$ cat config.mk
export PLATFORM = ihp-sg13g2
export DESIGN_NAME = matrix_store_writer_flat
export DESIGN_NICKNAME = d
export VERILOG_FILES = /design/src/rtl/matrix_store_writer_pkg.sv /design/src/rtl/matrix_store_writer_if.sv /design/src/rtl/matrix_store_writer_slot_base_calc.sv /design/src/rtl/matrix_store_writer.sv /design/src/flat_wrapper.sv
export SDC_FILE = /design/constraint.sdc
export NUM_CORES = 1
export LEC_CHECK = 0
export ABC_AREA = 1
export BUFFER_PORTS_ARGS = -buffer_cell sg13g2_buf_2
export CAP_MARGIN = 10
export CORE_ASPECT_RATIO = 0.9
export CORE_UTILIZATION = 50
export DETAILED_ROUTE_END_ITERATION = 16
export GPL_TIMING_DRIVEN = 1
export HOLD_SLACK_MARGIN = 0.1
export PLACE_DENSITY = 0.8
export SLEW_MARGIN = 20
export SYNTH_ARGS = -nofsm -noshare
export SYNTH_HDL_FRONTEND = slang
export SYNTH_SLANG_ARGS = --single-unit
$ cat constraint.sdc
create_clock -name clk -period 3.4 [get_ports clk]
set_input_delay 0.68 -clock clk [delete_from_list [all_inputs] [get_ports clk]]
set_output_delay 0.68 -clock clk [all_outputs]
set_load 0.05 [all_outputs]
$ cat src/rtl/matrix_store_writer_pkg.sv
// Shared definitions for the matrix storage path: writer FSM states and the
// 3-word slot header layout that the selector and reader decode the same way.
package matrix_storage_pkg;

  typedef enum logic [2:0] {
    IDLE,
    CHECK,
    HDR0,
    HDR1,
    HDR2,
    DATA,
    DONE
  } store_state_t;

  localparam int HDR_WORDS     = 3;
  localparam int HDR_DIM_OFS   = 0;
  localparam int HDR_NAME0_OFS = 1;
  localparam int HDR_NAME1_OFS = 2;

  // Header word 0 carries the dimensions, rows in the upper byte of the low half.
  function automatic logic [31:0] hdr_dim_word(input logic [7:0] rows,
                                               input logic [7:0] cols);
    return {16'h0000, rows, cols};
  endfunction

  // Name words put the lowest-numbered byte in the MSBs.
  function automatic logic [31:0] hdr_name_word(input logic [7:0] b0,
                                                input logic [7:0] b1,
                                                input logic [7:0] b2,
                                                input logic [7:0] b3);
    return {b0, b1, b2, b3};
  endfunction

endpackage

$ cat src/rtl/matrix_store_writer_if.sv
// Request/data handshake between the compute-side storage manager (master)
// and the matrix store writer (slave).
interface matrix_store_writer_if #(
  parameter int DATA_WIDTH = 32
);

  logic                  write_request;
  logic                  write_ready;
  logic [2:0]            write_matrix_id;
  logic [7:0]            write_rows;
  logic [7:0]            write_cols;
  logic [0:7][7:0]       write_name;
  logic [DATA_WIDTH-1:0] write_data;
  logic                  write_data_valid;
  logic                  writer_ready;
  logic                  write_done;
  logic                  write_error;

  modport master (
    output write_request, write_matrix_id, write_rows, write_cols, write_name,
           write_data, write_data_valid,
    input  write_ready, writer_ready, write_done, write_error
  );

  modport slave (
    input  write_request, write_matrix_id, write_rows, write_cols, write_name,
           write_data, write_data_valid,
    output write_ready, writer_ready, write_done, write_error
  );

endinterface

$ cat src/rtl/matrix_store_writer_slot_base_calc.sv
// Registered slot base address. It loads on the same edge that accepts a
// request, so the base is already stable while the request is being checked
// and can address the first header word directly.
module slot_base_calc #(
  parameter int BLOCK_SIZE = 1152,
  parameter int ADDR_WIDTH = 14
) (
  input  logic                  clk,
  input  logic                  rst,
  input  logic                  load,
  input  logic [2:0]            id,
  output logic [ADDR_WIDTH-1:0] base
);

  // Capture id x BLOCK_SIZE, truncated to the BRAM address width.
  always_ff @(posedge clk) begin
    if (rst) begin
      base <= '0;
    end else if (load) begin
      base <= ADDR_WIDTH'(32'(id) * 32'(BLOCK_SIZE));
    end
  end

endmodule

$ cat src/rtl/matrix_store_writer.sv
// Storage-side write engine: validates a result-matrix write request, writes
// the 3-word header into the slot, streams the element words after it and
// keeps a per-slot valid bitmap for the selector and display logic.
module matrix_store_writer
  import matrix_storage_pkg::*;
#(
  parameter int BLOCK_SIZE = 1152,
  parameter int DATA_WIDTH = 32,
  parameter int ADDR_WIDTH = 14,
  parameter int NUM_SLOTS  = 8
) (
  input  logic                   clk,
  input  logic                   rst,
  matrix_store_writer_if.slave   wr,
  output logic                   bram_wr_en,
  output logic [ADDR_WIDTH-1:0]  bram_wr_addr,
  output logic [DATA_WIDTH-1:0]  bram_wr_data,
  output logic [NUM_SLOTS-1:0]   slot_valid
);

  store_state_t          state;
  logic [2:0]            id_q;
  logic [7:0]            rows_q;
  logic [7:0]            cols_q;
  logic [0:7][7:0]       name_q;
  logic [15:0]           total_q;
  logic [15:0]           count_q;
  logic [ADDR_WIDTH-1:0] base_addr;
  logic                  base_load;
  logic [15:0]           total_calc;
  logic                  reject;

  assign base_load  = (state == IDLE) && wr.write_request;
  assign total_calc = 16'(rows_q) * 16'(cols_q);
  assign reject     = (rows_q == 8'd0) || (cols_q == 8'd0) ||
                      (32'(total_calc) > 32'(BLOCK_SIZE - HDR_WORDS)) ||
                      (32'(id_q) >= 32'(NUM_SLOTS));

  slot_base_calc #(
    .BLOCK_SIZE (BLOCK_SIZE),
    .ADDR_WIDTH (ADDR_WIDTH)
  ) u_slot_base_calc (
    .clk  (clk),
    .rst  (rst),
    .load (base_load),
    .id   (wr.write_matrix_id),
    .base (base_addr)
  );

  // Single FSM with registered handshake, BRAM port and valid bitmap; the
  // write strobe and status pulses default low every cycle.
  always_ff @(posedge clk) begin
    if (rst) begin
      state           <= IDLE;
      id_q            <= '0;
      rows_q          <= '0;
      cols_q          <= '0;
      name_q          <= '0;
      total_q         <= '0;
      count_q         <= '0;
      wr.write_ready  <= 1'b1;
      wr.writer_ready <= 1'b0;
      wr.write_done   <= 1'b0;
      wr.write_error  <= 1'b0;
      bram_wr_en      <= 1'b0;
      bram_wr_addr    <= '0;
      bram_wr_data    <= '0;
      slot_valid      <= '0;
    end else begin
      bram_wr_en     <= 1'b0;
      wr.write_done  <= 1'b0;
      wr.write_error <= 1'b0;
      case (state)
        IDLE: begin
          if (wr.write_request) begin
            id_q           <= wr.write_matrix_id;
            rows_q         <= wr.write_rows;
            cols_q         <= wr.write_cols;
            name_q         <= wr.write_name;
            wr.write_ready <= 1'b0;
            state          <= CHECK;
          end
        end
        CHECK: begin
          total_q <= total_calc;
          count_q <= '0;
          if (reject) begin
            wr.write_error <= 1'b1;
            wr.write_ready <= 1'b1;
            state          <= IDLE;
          end else begin
            slot_valid[id_q] <= 1'b0;
            bram_wr_en       <= 1'b1;
            bram_wr_addr     <= base_addr + ADDR_WIDTH'(HDR_DIM_OFS);
            bram_wr_data     <= DATA_WIDTH'(hdr_dim_word(rows_q, cols_q));
            state            <= HDR0;
          end
        end
        HDR0: begin
          bram_wr_en   <= 1'b1;
          bram_wr_addr <= base_addr + ADDR_WIDTH'(HDR_NAME0_OFS);
          bram_wr_data <= DATA_WIDTH'(hdr_name_word(name_q[0], name_q[1],
                                                    name_q[2], name_q[3]));
          state        <= HDR1;
        end
        HDR1: begin
          bram_wr_en   <= 1'b1;
          bram_wr_addr <= base_addr + ADDR_WIDTH'(HDR_NAME1_OFS);
          bram_wr_data <= DATA_WIDTH'(hdr_name_word(name_q[4], name_q[5],
                                                    name_q[6], name_q[7]));
          state        <= HDR2;
        end
        HDR2: begin
          wr.writer_ready <= 1'b1;
          state           <= DATA;
        end
        DATA: begin
          if (wr.write_data_valid) begin
            bram_wr_en   <= 1'b1;
            bram_wr_addr <= base_addr + ADDR_WIDTH'(HDR_WORDS) + ADDR_WIDTH'(count_q);
            bram_wr_data <= wr.write_data;
            count_q      <= count_q + 16'd1;
            if (count_q + 16'd1 == total_q) begin
              wr.writer_ready <= 1'b0;
              wr.write_done   <= 1'b1;
              state           <= DONE;
            end
          end
        end
        DONE: begin
          slot_valid[id_q] <= 1'b1;
          wr.write_ready   <= 1'b1;
          state            <= IDLE;
        end
        default: begin
          state <= IDLE;
        end
      endcase
    end
  end

endmodule
$ cat src/flat_wrapper.sv
// flat-port wrapper written by rule: the top's interface ports become plain ports
module matrix_store_writer_flat import matrix_storage_pkg::*;
#(
  parameter int BLOCK_SIZE = 1152,
  parameter int DATA_WIDTH = 32,
  parameter int ADDR_WIDTH = 14,
  parameter int NUM_SLOTS  = 8
)
  (clk, rst, bram_wr_en, bram_wr_addr, bram_wr_data, slot_valid, wr_write_request, wr_write_matrix_id, wr_write_rows, wr_write_cols, wr_write_name, wr_write_data, wr_write_data_valid, wr_write_ready, wr_writer_ready, wr_write_done, wr_write_error);
  matrix_store_writer_if #(.DATA_WIDTH(DATA_WIDTH)) wr_i ();
  input  logic clk;
  input  logic rst;
  output logic bram_wr_en;
  output logic [ADDR_WIDTH-1:0] bram_wr_addr;
  output logic [DATA_WIDTH-1:0] bram_wr_data;
  output logic [NUM_SLOTS-1:0] slot_valid;
  input wire logic [$bits(wr_i.write_request)-1:0] wr_write_request;
  input wire logic [$bits(wr_i.write_matrix_id)-1:0] wr_write_matrix_id;
  input wire logic [$bits(wr_i.write_rows)-1:0] wr_write_rows;
  input wire logic [$bits(wr_i.write_cols)-1:0] wr_write_cols;
  input wire logic [$bits(wr_i.write_name)-1:0] wr_write_name;
  input wire logic [$bits(wr_i.write_data)-1:0] wr_write_data;
  input wire logic [$bits(wr_i.write_data_valid)-1:0] wr_write_data_valid;
  output wire logic [$bits(wr_i.write_ready)-1:0] wr_write_ready;
  output wire logic [$bits(wr_i.writer_ready)-1:0] wr_writer_ready;
  output wire logic [$bits(wr_i.write_done)-1:0] wr_write_done;
  output wire logic [$bits(wr_i.write_error)-1:0] wr_write_error;
  assign wr_i.write_request = wr_write_request;
  assign wr_i.write_matrix_id = wr_write_matrix_id;
  assign wr_i.write_rows = wr_write_rows;
  assign wr_i.write_cols = wr_write_cols;
  assign wr_i.write_name = wr_write_name;
  assign wr_i.write_data = wr_write_data;
  assign wr_i.write_data_valid = wr_write_data_valid;
  assign wr_write_ready = wr_i.write_ready;
  assign wr_writer_ready = wr_i.writer_ready;
  assign wr_write_done = wr_i.write_done;
  assign wr_write_error = wr_i.write_error;
  matrix_store_writer #(.BLOCK_SIZE(BLOCK_SIZE), .DATA_WIDTH(DATA_WIDTH), .ADDR_WIDTH(ADDR_WIDTH), .NUM_SLOTS(NUM_SLOTS)) u_core (.clk(clk), .rst(rst), .wr(wr_i), .bram_wr_en(bram_wr_en), .bram_wr_addr(bram_wr_addr), .bram_wr_data(bram_wr_data), .slot_valid(slot_valid));
endmodule
# Yosys cells after proc, flatten, opt, wreduce, memory -nomap -nowiden
# Cells that the tools add are included.
# word_totals
romBits,0
n_memories,0
elab_cells,101
mem_bits_rw,0
out_inout_bits,59
latchBits,0
reg_bits,184
# classes
n_div,0
n_shift,0
muxes,28
bitwise,6
addsub,5
order_cmp,3
n_reduce_logical,22
n_eq_ne,12
mul,2
# op_table
cell,count
32-bit case mux with 4 select lines,1
32-bit 2-to-1 mux,2
14-bit case mux with 4 select lines,1
16-bit case mux with 2 select lines,1
"14-bit by 2-bit adder with 14-bit output, second input constant",2
14-bit 2-to-1 mux,2
3-bit case mux with 6 select lines,1
"16-bit by 1-bit adder with 16-bit output, second input constant",1
16-bit == test,1
"16-bit by 11-bit > comparator with 1-bit output, second input constant",1
8-bit zero test,2
8-bit by 8-bit multiplier with 16-bit output,1
16-bit 2-to-1 mux,1
8-bit case mux with 2 select lines,1
"14-bit by 1-bit adder with 14-bit output, second input constant",1
14-bit adder,1
3-bit AND reduction,4
"3-bit == test, second input constant",3
1-bit 2-to-1 mux,9
3-bit 2-to-1 mux,3
8-bit bitwise AND,1
8-bit 2-to-1 mux,1
8-bit NOT,1
8-bit bitwise OR,1
other kinds (21),35

# Logic depth before layout (Yosys ltp)
# Gate-level depths: netlist of the first run.
# logic_depth
word_depth,8
mapped_depth,45
mapped_depth_nobuf,40

# By module
# From an unflattened synthesis of the first run, not the netlist that was laid out.
# unflattened
cells_unflattened,1767
hier_area_um2,23373.9
# by_module_without_submodules
module,area_per_inst_um2,cells_per_inst,seq_area_each_um2,instances
matrix_store_writer,22967.5,1731,8671.0,1
slot_base_calc,406.4,36,147.0,1

# Least setup slack after synthesis of the first run
# OpenSTA, ideal clock, no wires.
# synth_timing
path_kind,register -> register
from,reg u_core.rows_q[1]
to,reg u_core.bram_wr_data[9]
arrival_time_ns,2.675
period_less_slack_ns,2.793
setup_slack_ns,0.607
setup_ns,0.118
path_stages_with_launch,35
path_cell_list,dfrbpq_1 -> buf_8 -> nand2_2 -> xnor2_1 -> nor2_2 -> a21oi_2 -> xnor2_1 -> xnor2_1 -> xnor2_1 -> xor2_1 -> xnor2_1 -> xnor2_1 -> nand2_2 -> nand2_2 -> nand2_2 -> nand2_2 -> nand2_2 -> nand2_2 -> nand2_2 -> nand2_2 -> nand2_2 -> nand2_2 -> nand2_2 -> nand2_2 -> nand2_2 -> nand3_1 -> nor2_2 -> buf_8 -> nand2_2 -> buf_8 -> nand2_2 -> buf_16 -> buf_16 -> nand2_2 -> nor2b_1
# synth_via
elab_chain_cells,5
word_cells_on_any_way,9
cone_classes,1 x mul; 1 x order compare; 1 x eq/ne; 2 x mux; 4 x reduce/logical
# synth_lines
element,line,text
from (decl),matrix_store_writer.sv:23,logic [7:0] rows_q;
from (signal assigned),matrix_store_writer.sv:77,rows_q <= wr.write_rows;
8-bit by 8-bit multiplier with 16-bit output or 8-bit zero test (tied branches),"matrix_store_writer.sv:34, matrix_store_writer.sv:35",
16-bit by 11-bit > comparator with 1-bit output or 1-bit logical OR (tied branches),"matrix_store_writer.sv:36, matrix_store_writer.sv:35",
1-bit logical OR,matrix_store_writer.sv:35,assign reject = (rows_q == 8'd0) || (cols_q == 8'd0) ||
2-bit != test (no line),n/a,
3-bit AND reduction (no line),n/a,
to (signal assigned),matrix_store_writer.sv:95,"bram_wr_data <= DATA_WIDTH'(hdr_dim_word(rows_q, cols_q));"
to (signal assigned),matrix_store_writer.sv:102,"bram_wr_data <= DATA_WIDTH'(hdr_name_word(name_q[0], name_q[1],"
to (signal assigned),matrix_store_writer.sv:109,"bram_wr_data <= DATA_WIDTH'(hdr_name_word(name_q[4], name_q[5],"
to (decl),matrix_store_writer.sv:17,"output logic [DATA_WIDTH-1:0] bram_wr_data,"
# Several ways; a longest one is shown, not always the timed one. The select of a mux whose other input is x is not followed.
# A chain may end at the register's enable or synchronous reset.

# Worst setup path after layout of the first run
# layout_timing
from,reg u_core.rows_q[1]
to,reg u_core.bram_wr_data[30]
# layout_via
elab_chain_cells,5
word_cells_on_any_way,7
cone_classes,1 x mul; 1 x order compare; 1 x eq/ne; 4 x reduce/logical
# layout_lines
element,line
8-bit by 8-bit multiplier with 16-bit output or 8-bit zero test (tied branches),"matrix_store_writer.sv:34, matrix_store_writer.sv:35"
16-bit by 11-bit > comparator with 1-bit output or 1-bit logical OR (tied branches),"matrix_store_writer.sv:36, matrix_store_writer.sv:35"
1-bit logical OR *,matrix_store_writer.sv:35
2-bit != test (no line) *,n/a
3-bit AND reduction (no line) *,n/a
# Every way passes the cells marked *; elsewhere a longest branch is shown, timed or not.

==> results of run 1 <==
[cells in the mapped netlist (51+ instances only)]
cell type / n
nand2_2: 80
xnor2_1: 62
buf_1: 70
a21oi_1: 157
nor2b_1: 63
inv_1: 237
nand3_1: 110
nand2_1: 223
dfrbpq_1: 177
xor2_1: 51
o21ai_1: 118
nor2_1: 96
[registers in the layout, indices dropped and copies added, names as in the netlist]
register and count:
u_core.cols_q 8, u_core.rows_q 8, u_core.id_q 2, u_core.u_slot_base_calc.base 1
u_core.wr.writer_ready 1, u_core.slot_valid 8, u_core.count_q 16, u_core.bram_wr_data 32
u_core.wr.write_ready 1, u_core.state 3, u_core.bram_wr_en 1, u_core.bram_wr_addr 14
u_core.name_q 64, u_core.total_q 16, u_core.wr.write_done 1, u_core.wr.write_error 1
[stage by stage]
| step | total power, uW | setup TNS (ps) | hold WS [ps] |
|---|---|---|---|
| floorplan | 4640 | 0 | 266 |
| global placement | 4970 | 0 | 276 |
| detailed placement | 5020 | 0 | 280 |
| CTS | 7120 | 0 | 288 |
| global route | 7460 | -831 | 300 |
| finish | 7180 | 0 | 288 |
[timing repair]
| action | CTS | global route |
|---|---|---|
| resized for setup | 0 | 57 |
| setup endpoints to repair | 0 | 61 |
| setup buffers | 0 | 36 |
[worst min-delay path, cell delays in order (launching register included)]
cell	delay [ps]
dfrbpq_1	170
inv_1	30
a21oi_1	50
[per-layer routing]
layer / global-route usage, % / vias up / wire length (um)
Metal5: 0 / - / 43
Metal4: 0.539 / 8 / 2780
Metal3: 17.2 / 418 / 21600
Metal2: 26.1 / 5185 / 24500
Metal1: - / 6023 / -
[final timing paths]
check / start / endpoint
worst max register to register: u_core.rows_q[1] / u_core.bram_wr_data[30]
worst min register to register: u_core.name_q[57] / u_core.name_q[57]
worst max-delay path: u_core.rows_q[1] / u_core.bram_wr_data[30]
worst min-delay path: u_core.name_q[57] / u_core.name_q[57]
[logic make-up after synthesis]
kind of cell | share of synthesized area [%]
and+or+nand+nor | 24.9
other | 0.0339
xor gates and xnor gates | 7.66
buffers and inverters | 11.5
DFF | 40.5
AOI/OAI and AO/OA | 15.4
[final cells by class]
| type | instances | area [um^2] |
|---|---|---|
| clock buffers | 49 | 1500 |
| clock inverters | 15 | 81.6 |
| fillers | 2237 | 15800 |
| inverters | 239 | 1310 |
| multi-input cells | 1081 | 10400 |
| flip-flops and latches | 177 | 8690 |
| tie cells | 177 | 1280 |
| repair buffers | 343 | 2980 |
[power by group through the flow]
stage / clock (uW) / sequential, uW / combinational [uW]
floorplan: 0 / 3590 / 1050
global placement: 0 / 3390 / 1580
detailed placement: 0 / 3400 / 1610
CTS: 2120 / 3380 / 1620
global route: 2210 / 3410 / 1840
finish: 2110 / 3390 / 1680
==> results.toml, run 1 <==
[run_status]
outcome = "finished with violations"
violations = "fanout limit"

[synth]
synth_area_leader_cell = "dfrbpq_1"
synthDominantCellAreaShare_pct = 40.5
syn_area_per_cell_um2 = 13.4
yosysSeqAreaShare_pct = 40.5
synth_area_leaders = "dfrbpq_1 40%, nand2_1 7.6%, a21oi_1 6.6%"
netlist_area_mm2 = 0.0214
synth_ff_type = "dfrbpq_1"
synth_warnings = 1
synth_seq_cells = 177
synth_cell_types = 32
syn_inst = 1596

[floorplan]
rows = 51
die_h_um = 231
core-area_mm2 = 0.0420
dieArea_mm2 = 0.0586
initial_core_util_pct = 51.0
tap_cells = 0
dieWidth_um = 253
ios = 178

[setup_path]
worstPathMaxFanout = 8
r2r_cells = 31
critical-path-top-delay-family = "simple AND/OR/NAND/NOR gates"
ff2ff_setup_slack_ps = 210
cp.arrival_ps = 3440
cpPeakStageDelay_ps = 220
start_kind = "register"
critical_path_class = "register to register"
crit_slowest_cell = "dfrbpq_2"
end_kind = "register"
path_buf_inv = 3
cp_num_cells = 31
required_ps = 3650
cpMostUsedCell = "nand2_2"

[detailed_routing]
vias = 11634
vias_per_cell = 5.59
drt.antenna.violating_nets = 0
wl_um = 48900
drc = 0
first_pass_iters = 5
drt-initial-drc-count = 757
routedWlPerCell_um = 23.5

[placed_design]
place_congestion = 0.587
dp.cells = 1981
placed_cell_area_mm2 = 0.0241
portBuffers = 177
place_ws_ps = 23.1
dp_hpwl_um = 39200

[timing]
relSlewSlack_pct = 77.8
post-route-min-period_ps = 3190
slew_violations = 0
hold_viol = 0
finalClockSkew_ps = 14.0
setup_viol = 0
min_period_over_period_pct = 93.7
setup_ws_ps = 214
drv_fanout = 1
rsz0062_at_grt = "yes"
fmax_ghz = 0.314
worst_pin_slew_ps = 557

[power_and_ir_drop]
internal_power_uw = 5270
leakage_uw = 1.13
power_switching_uw = 1910
pwr-share-seq_pct = 47.2
switching_share_pct = 26.5
power_frac_comb_pct = 23.5
p_clk_share_pct = 29.4
ir_worst_vdd_v = 0.00561
powerDensity_mw_per_mm2 = 274

[run]
drv.max_cap_violation_count = 0

[hold_path]
hold_depth = 2
min_path_type = "register to register"

[global_routing]
grt_pass1_vias = 11318
gr-usage-all-layers_pct = 10.7
grt_pass1_wl_um = 74400
grt_overflow = 0
grt_antenna_before_repair = 0
grt_max_degree = 17

[layout]
final_cell_mix = "250 x inv_1, 213 x nand2_1, 188 x buf_2"
area_delta_synth_final_pct = 22.3
fin_nets = 2187
utilization_pct = 62.4
drive_gt1_share_pct = 17.8
diodes = 0
finalInstanceArea_mm2 = 0.0262
layout.cells.non_filler = 2081
mostFrequentLayoutCell = "inv_1"

[clock_network]
hold_buffers = 0
cts_sinks = 177
cts_tree = "done"
cts_buffers = 49
htreeDepth = 5
ctsRootBufferMaster = "buf_8"
clock_latency_ps = 380
clk_path_buf_depth = 3
clkTransAtPathRegs_ps = 30
No activity file was read; power rests on OpenSTA's default activity.
==> run 2: changes to the inputs <==
--- a/config.mk
+++ b/config.mk
@@ -11,8 +11,10 @@
 export CORE_ASPECT_RATIO = 0.9
 export CORE_UTILIZATION = 50
 export DETAILED_ROUTE_END_ITERATION = 16
+export GPL_ROUTABILITY_DRIVEN = 0
 export GPL_TIMING_DRIVEN = 1
 export HOLD_SLACK_MARGIN = 0.1
+export MAX_ROUTING_LAYER = Metal4
 export PLACE_DENSITY = 0.8
 export SLEW_MARGIN = 20
 export SYNTH_ARGS = -nofsm -noshare
==> run 2 against run 1 <==
The flow still finishes with violations (fanout limit); routed wire length down 0.25%; sequential share of layout area about the same; flip-flop and latch count unchanged; via count about the same; critical endpoint unchanged; largest cell class unchanged.
==> results.toml, run 2 (same netlist as run 1, synthesis figures left out) <==
[timing]
finalClockSkew_ps = 14.3
relSlewSlack_pct = 78.4
fmax_ghz = 0.313
rsz0062_at_grt = "yes"
post-route-min-period_ps = 3190
setup_ws_ps = 207
worst_pin_slew_ps = 541
hold_viol = 0
min_period_over_period_pct = 93.9
slew_violations = 0
setup_viol = 0
drv_fanout = 1

[power_and_ir_drop]
leakage_uw = 1.13
powerDensity_mw_per_mm2 = 274
ir_worst_vdd_v = 0.00560
fin_total_pwr_uw = 7180

[setup_path]
crit_slowest_cell = "dfrbpq_2"
r2r_cells = 32
cpPeakStageDelay_ps = 220
end_kind = "register"
cp_num_cells = 32
start_kind = "register"
path_buf_inv = 3
critical_path_class = "register to register"
cp.arrival_ps = 3440
startpoint = "u_core.rows_q[1]"
worstPathMaxFanout = 8
critical-path-top-delay-family = "simple AND/OR/NAND/NOR gates"
r2r_start = "u_core.rows_q[1]"
required_ps = 3650
cpMostUsedCell = "nand2_2"

[run_status]
violations = "fanout limit"
outcome = "finished with violations"

[layout]
top_regs = "u_core.name_q x64, u_core.bram_wr_data x32"
area_delta_synth_final_pct = 22.3
top_register = "u_core.name_q"
largest_reg_flops = 64
layout.cells.non_filler = 2078
drive_gt1_share_pct = 17.8
fill_cells = 2239
final_cell_mix = "250 x inv_1, 214 x nand2_1, 187 x buf_2"
diodes = 0
fin_nets = 2184
multi_input_area_mm2 = 0.0103
finalInstanceArea_mm2 = 0.0262
mostFrequentLayoutCell = "inv_1"
final-seq-area_mm2 = 0.00869

[detailed_routing]
routedWlPerCell_um = 23.5
drt.antenna.violating_nets = 0
wl_metal3_um = 21700
vias = 11642
drt-initial-drc-count = 683
first_pass_iters = 4
vias_per_cell = 5.60
drc = 0
wl_um = 48800
dr_wl_metal4_um = 2660
metal2_length_um = 24400

[floorplan]
dieArea_mm2 = 0.0586
initial_core_util_pct = 51.0
rows = 51
die_h_um = 231
core-area_mm2 = 0.0420
ios = 178
tap_cells = 0
dieWidth_um = 253

[clock_network]
clkTransAtPathRegs_ps = 30
ctsRootBufferMaster = "buf_8"
cts_tree = "done"
clock_latency_ps = 380
cts_buffers = 49
htreeDepth = 5
cts_sinks = 177
clk_path_buf_depth = 3

[placed_design]
portBuffers = 177
placed_cell_area_mm2 = 0.0241
dp_hpwl_um = 39200
dp.cells = 1981
place_ws_ps = 23.1

[hold_path]
min_path_type = "register to register"
hold_depth = 2
hp-start = "u_core.name_q[57]"

[global_routing]
grt_antenna_before_repair = 0
grt_pass1_wl_um = 74500
gr-usage-all-layers_pct = 14.8
grt_max_degree = 17
grt_overflow = 0
grt_pass1_vias = 11408

[run]
drv.max_cap_violation_count = 0
==> run 2: path summary, 6_finish.rpt <==
kind	to	slack, ps
hold reg to reg	u_core.name_q[57]	290
setup / recovery	u_core.bram_wr_data[30]	210
hold / removal	u_core.name_q[57]	290
setup reg to reg	u_core.bram_wr_data[30]	210
==> run 2: area by class of cell <==
cell class	instances	share of cell area, %
repair buffers	340	11.3
clock inverters	15	0.312
tie cells	177	4.90
multi-input cells	1081	39.5
flip-flops and latches	177	33.2
inverters	239	5.01
clock buffers	49	5.74
==> run 2: routing by layer <==
layer	share of wire [%]	global-route usage [%]
Metal4	5.5	0.517
Metal3	44	17.2
Metal2	50	26.1
Metal5	0	-
==> run 2: timing repair <==
item / 4_1_cts / 5_1_grt
hold endpoints to repair: 0 / 0
gates resized for setup: 0 / 57
hold buffers: 0 / 0
setup buffers: 0 / 33
setup endpoints to repair: 0 / 61
==> run 2: worst reg2reg max path: cells and delay by family (launching register included) <==
kind | cells | stage delay (ps)
XOR/XNOR | 8 | 1250
AND/OR/NAND/NOR | 21 | 1260
buffers and inverters | 3 | 320
flip-flops | 1 | 220
==> run 2: power by group <==
part           total (uW)  internal, uW  switching [uW]
clock network        2110          1410             697
logic                1690           622            1060
registers            3390          3240             142
total                7180          5270            1900
==> run 2: metrics by stage <==
stage	hold WS, ps	TNS [ps]	utilization [%]
finish	288	0	62.4
global route	300	-842	62.4
CTS	288	0	61.2
detailed placement	280	0	57.5
global placement	276	0	57.5
floorplan	266	0	-
==> run 3: changes to the inputs <==
--- a/config.mk
+++ b/config.mk
@@ -10,12 +10,14 @@
 export CAP_MARGIN = 10
 export CORE_ASPECT_RATIO = 0.9
 export CORE_UTILIZATION = 50
+export CTS_BUF_LIST = sg13g2_buf_16
 export DETAILED_ROUTE_END_ITERATION = 16
 export GPL_ROUTABILITY_DRIVEN = 0
 export GPL_TIMING_DRIVEN = 1
 export HOLD_SLACK_MARGIN = 0.1
 export MAX_ROUTING_LAYER = Metal4
 export PLACE_DENSITY = 0.8
+export SKIP_LAST_GASP = 1
 export SLEW_MARGIN = 20
 export SYNTH_ARGS = -nofsm -noshare
 export SYNTH_HDL_FRONTEND = slang
==> run 3 against run 2 <==
The run still ends with fanout limit unresolved; highest routed layer unchanged; sequential power about the same; global-route usage increased by 0.23 points; critical path depth unchanged; worst hold slack about the same; sequential share of layout area decreased by 0.97 points; utilization increased by 1.9 points; critical endpoint unchanged; non-clock buffer count increased by 9; clock skew decreased by 1.5 ps; cell count increased by 0.43%.
==> results.toml, run 3 (same netlist as run 1, synthesis figures left out) <==
[run_status]
outcome = "finished with violations"
violations = "fanout limit"

[timing]
hold_viol = 0
min_period_over_period_pct = 94.3
slew_violations = 0
finalClockSkew_ps = 12.8
drv_fanout = 1
post-route-min-period_ps = 3210
setup_viol = 0
fmax_ghz = 0.312
relSlewSlack_pct = 78.1
worst_pin_slew_ps = 549

[setup_path]
worstPathMaxFanout = 8
critical-path-top-delay-family = "simple AND/OR/NAND/NOR gates"
cp_num_cells = 32
end_kind = "register"
crit_slowest_cell = "dfrbpq_2"
required_ps = 3560
cp.arrival_ps = 3360
path_buf_inv = 4
r2r_cells = 32
cpPeakStageDelay_ps = 230
critical_path_class = "register to register"
cpMostUsedCell = "nand2_2"
start_kind = "register"

[power_and_ir_drop]
switching_share_pct = 25.3
pwr-share-seq_pct = 42.4
p_clk_share_pct = 36.4
internal_power_uw = 5970
power_frac_comb_pct = 21.2
fin_total_pwr_uw = 8000
leakage_uw = 1.11
power_switching_uw = 2020
powerDensity_mw_per_mm2 = 296
ir_worst_vdd_v = 0.00855

[layout]
diodes = 0
drive_gt1_share_pct = 17.8
area_delta_synth_final_pct = 26.0
layout.cells.non_filler = 2087
largest_reg_flops = 64
finalInstanceArea_mm2 = 0.0270
final_cell_mix = "250 x inv_1, 214 x nand2_1, 188 x buf_2"
top_register = "u_core.name_q"
fin_nets = 2193
top_regs = "u_core.name_q x64, u_core.bram_wr_data x32"
mostFrequentLayoutCell = "inv_1"

[hold_path]
min_path_type = "register to register"
hold_depth = 2

[detailed_routing]
drt-initial-drc-count = 713
wl_um = 50000
drc = 0
vias = 11693
routedWlPerCell_um = 24.0
vias_per_cell = 5.60
first_pass_iters = 5
drt.antenna.violating_nets = 0

[clock_network]
clk_path_buf_depth = 3
ctsRootBufferMaster = "buf_16"
clkTransAtPathRegs_ps = 20
cts_sinks = 177
htreeDepth = 5
clock_latency_ps = 290
cts_tree = "done"
cts_buffers = 49

[floorplan]
dieArea_mm2 = 0.0586
core-area_mm2 = 0.0420
dieWidth_um = 253
tap_cells = 0
ios = 178
initial_core_util_pct = 51.0
die_h_um = 231
rows = 51

[placed_design]
dp.cells = 1981
portBuffers = 177
placed_cell_area_mm2 = 0.0241
dp_hpwl_um = 39200

[global_routing]
grt_overflow = 0
grt_pass1_vias = 11452
gr-usage-all-layers_pct = 15.1
grt_antenna_before_repair = 0
grt_pass1_wl_um = 75500
grt_max_degree = 17

[run]
drv.max_cap_violation_count = 0
-- run 3: changes by cell type in the layout (fill, tap and decap cells not counted), moves of 2 or more --
| cell | delta |
|---|---|
| buf_16 | +33 |
| buf_8 | -33 |
| buf_1 | +9 |
| nor2_1 | -2 |
| nor2_2 | +2 |
-- run 3: final cells by class --
| cell class | instances | area [um^2] |
|---|---|---|
| Fill cell | 2159 | 15000 |
| Multi-Input combinational cell | 1081 | 10400 |
| Sequential cell | 177 | 8690 |
| Timing Repair Buffer | 349 | 3030 |
| Clock buffer | 49 | 2220 |
| Inverter | 239 | 1310 |
| Tie cell | 177 | 1280 |
| Clock inverter | 15 | 81.6 |
-- run 3: layer usage --
layer / global-route usage [%] / up-vias / wire length (um)
Metal5: - / - / 0
Metal4: 0.532 / 0 / 2810
Metal3: 17.2 / 432 / 21900
Metal2: 26.8 / 5226 / 25300
Metal1: - / 6035 / -
-- run 3: path summary, 6_finish.rpt --
path	start	end	slack, ps
setup / recovery	u_core.rows_q[1]	u_core.bram_wr_data[30]	190
hold / removal	u_core.name_q[57]	u_core.name_q[57]	290
setup reg to reg	u_core.rows_q[1]	u_core.bram_wr_data[30]	190
hold reg to reg	u_core.name_q[57]	u_core.name_q[57]	290
-- run 3: worst reg2reg max path: cells and delay by family, from the launching register on --
kind                      cells  stage delay (ps)
buffers and inverters         4              420
xor gates and xnor gates      8             1220
DFF                           1              230
and+or+nand+nor              20             1220
-- run 3: power groups by stage --
stage / sequential, uW / combinational, uW / clock [uW]
after CTS: 3390 / 1630 / 2920
after global placement: 3390 / 1580 / 0
after floorplan: 3590 / 1050 / 0
final: 3390 / 1690 / 2910
after detailed placement: 3400 / 1610 / 0
after global routing: 3410 / 1860 / 3010
-- run 3: what timing repair did --
item,CTS,global route
setup buffers,0,42
hold buffers,0,0
setup endpoints to repair,0,61
gates resized for setup,0,60
-- run 3: metrics by stage --
step	util [%]	setup TNS, ps	worst slack [ps]	hold WS [ps]
final	64.2	0	194	288
after global routing	64.2	-2740	-114	298
after CTS	62.9	0	2.84	288
after detailed placement	57.5	0	23.1	280
after global placement	57.5	0	170	276
after floorplan	-	0	607	266
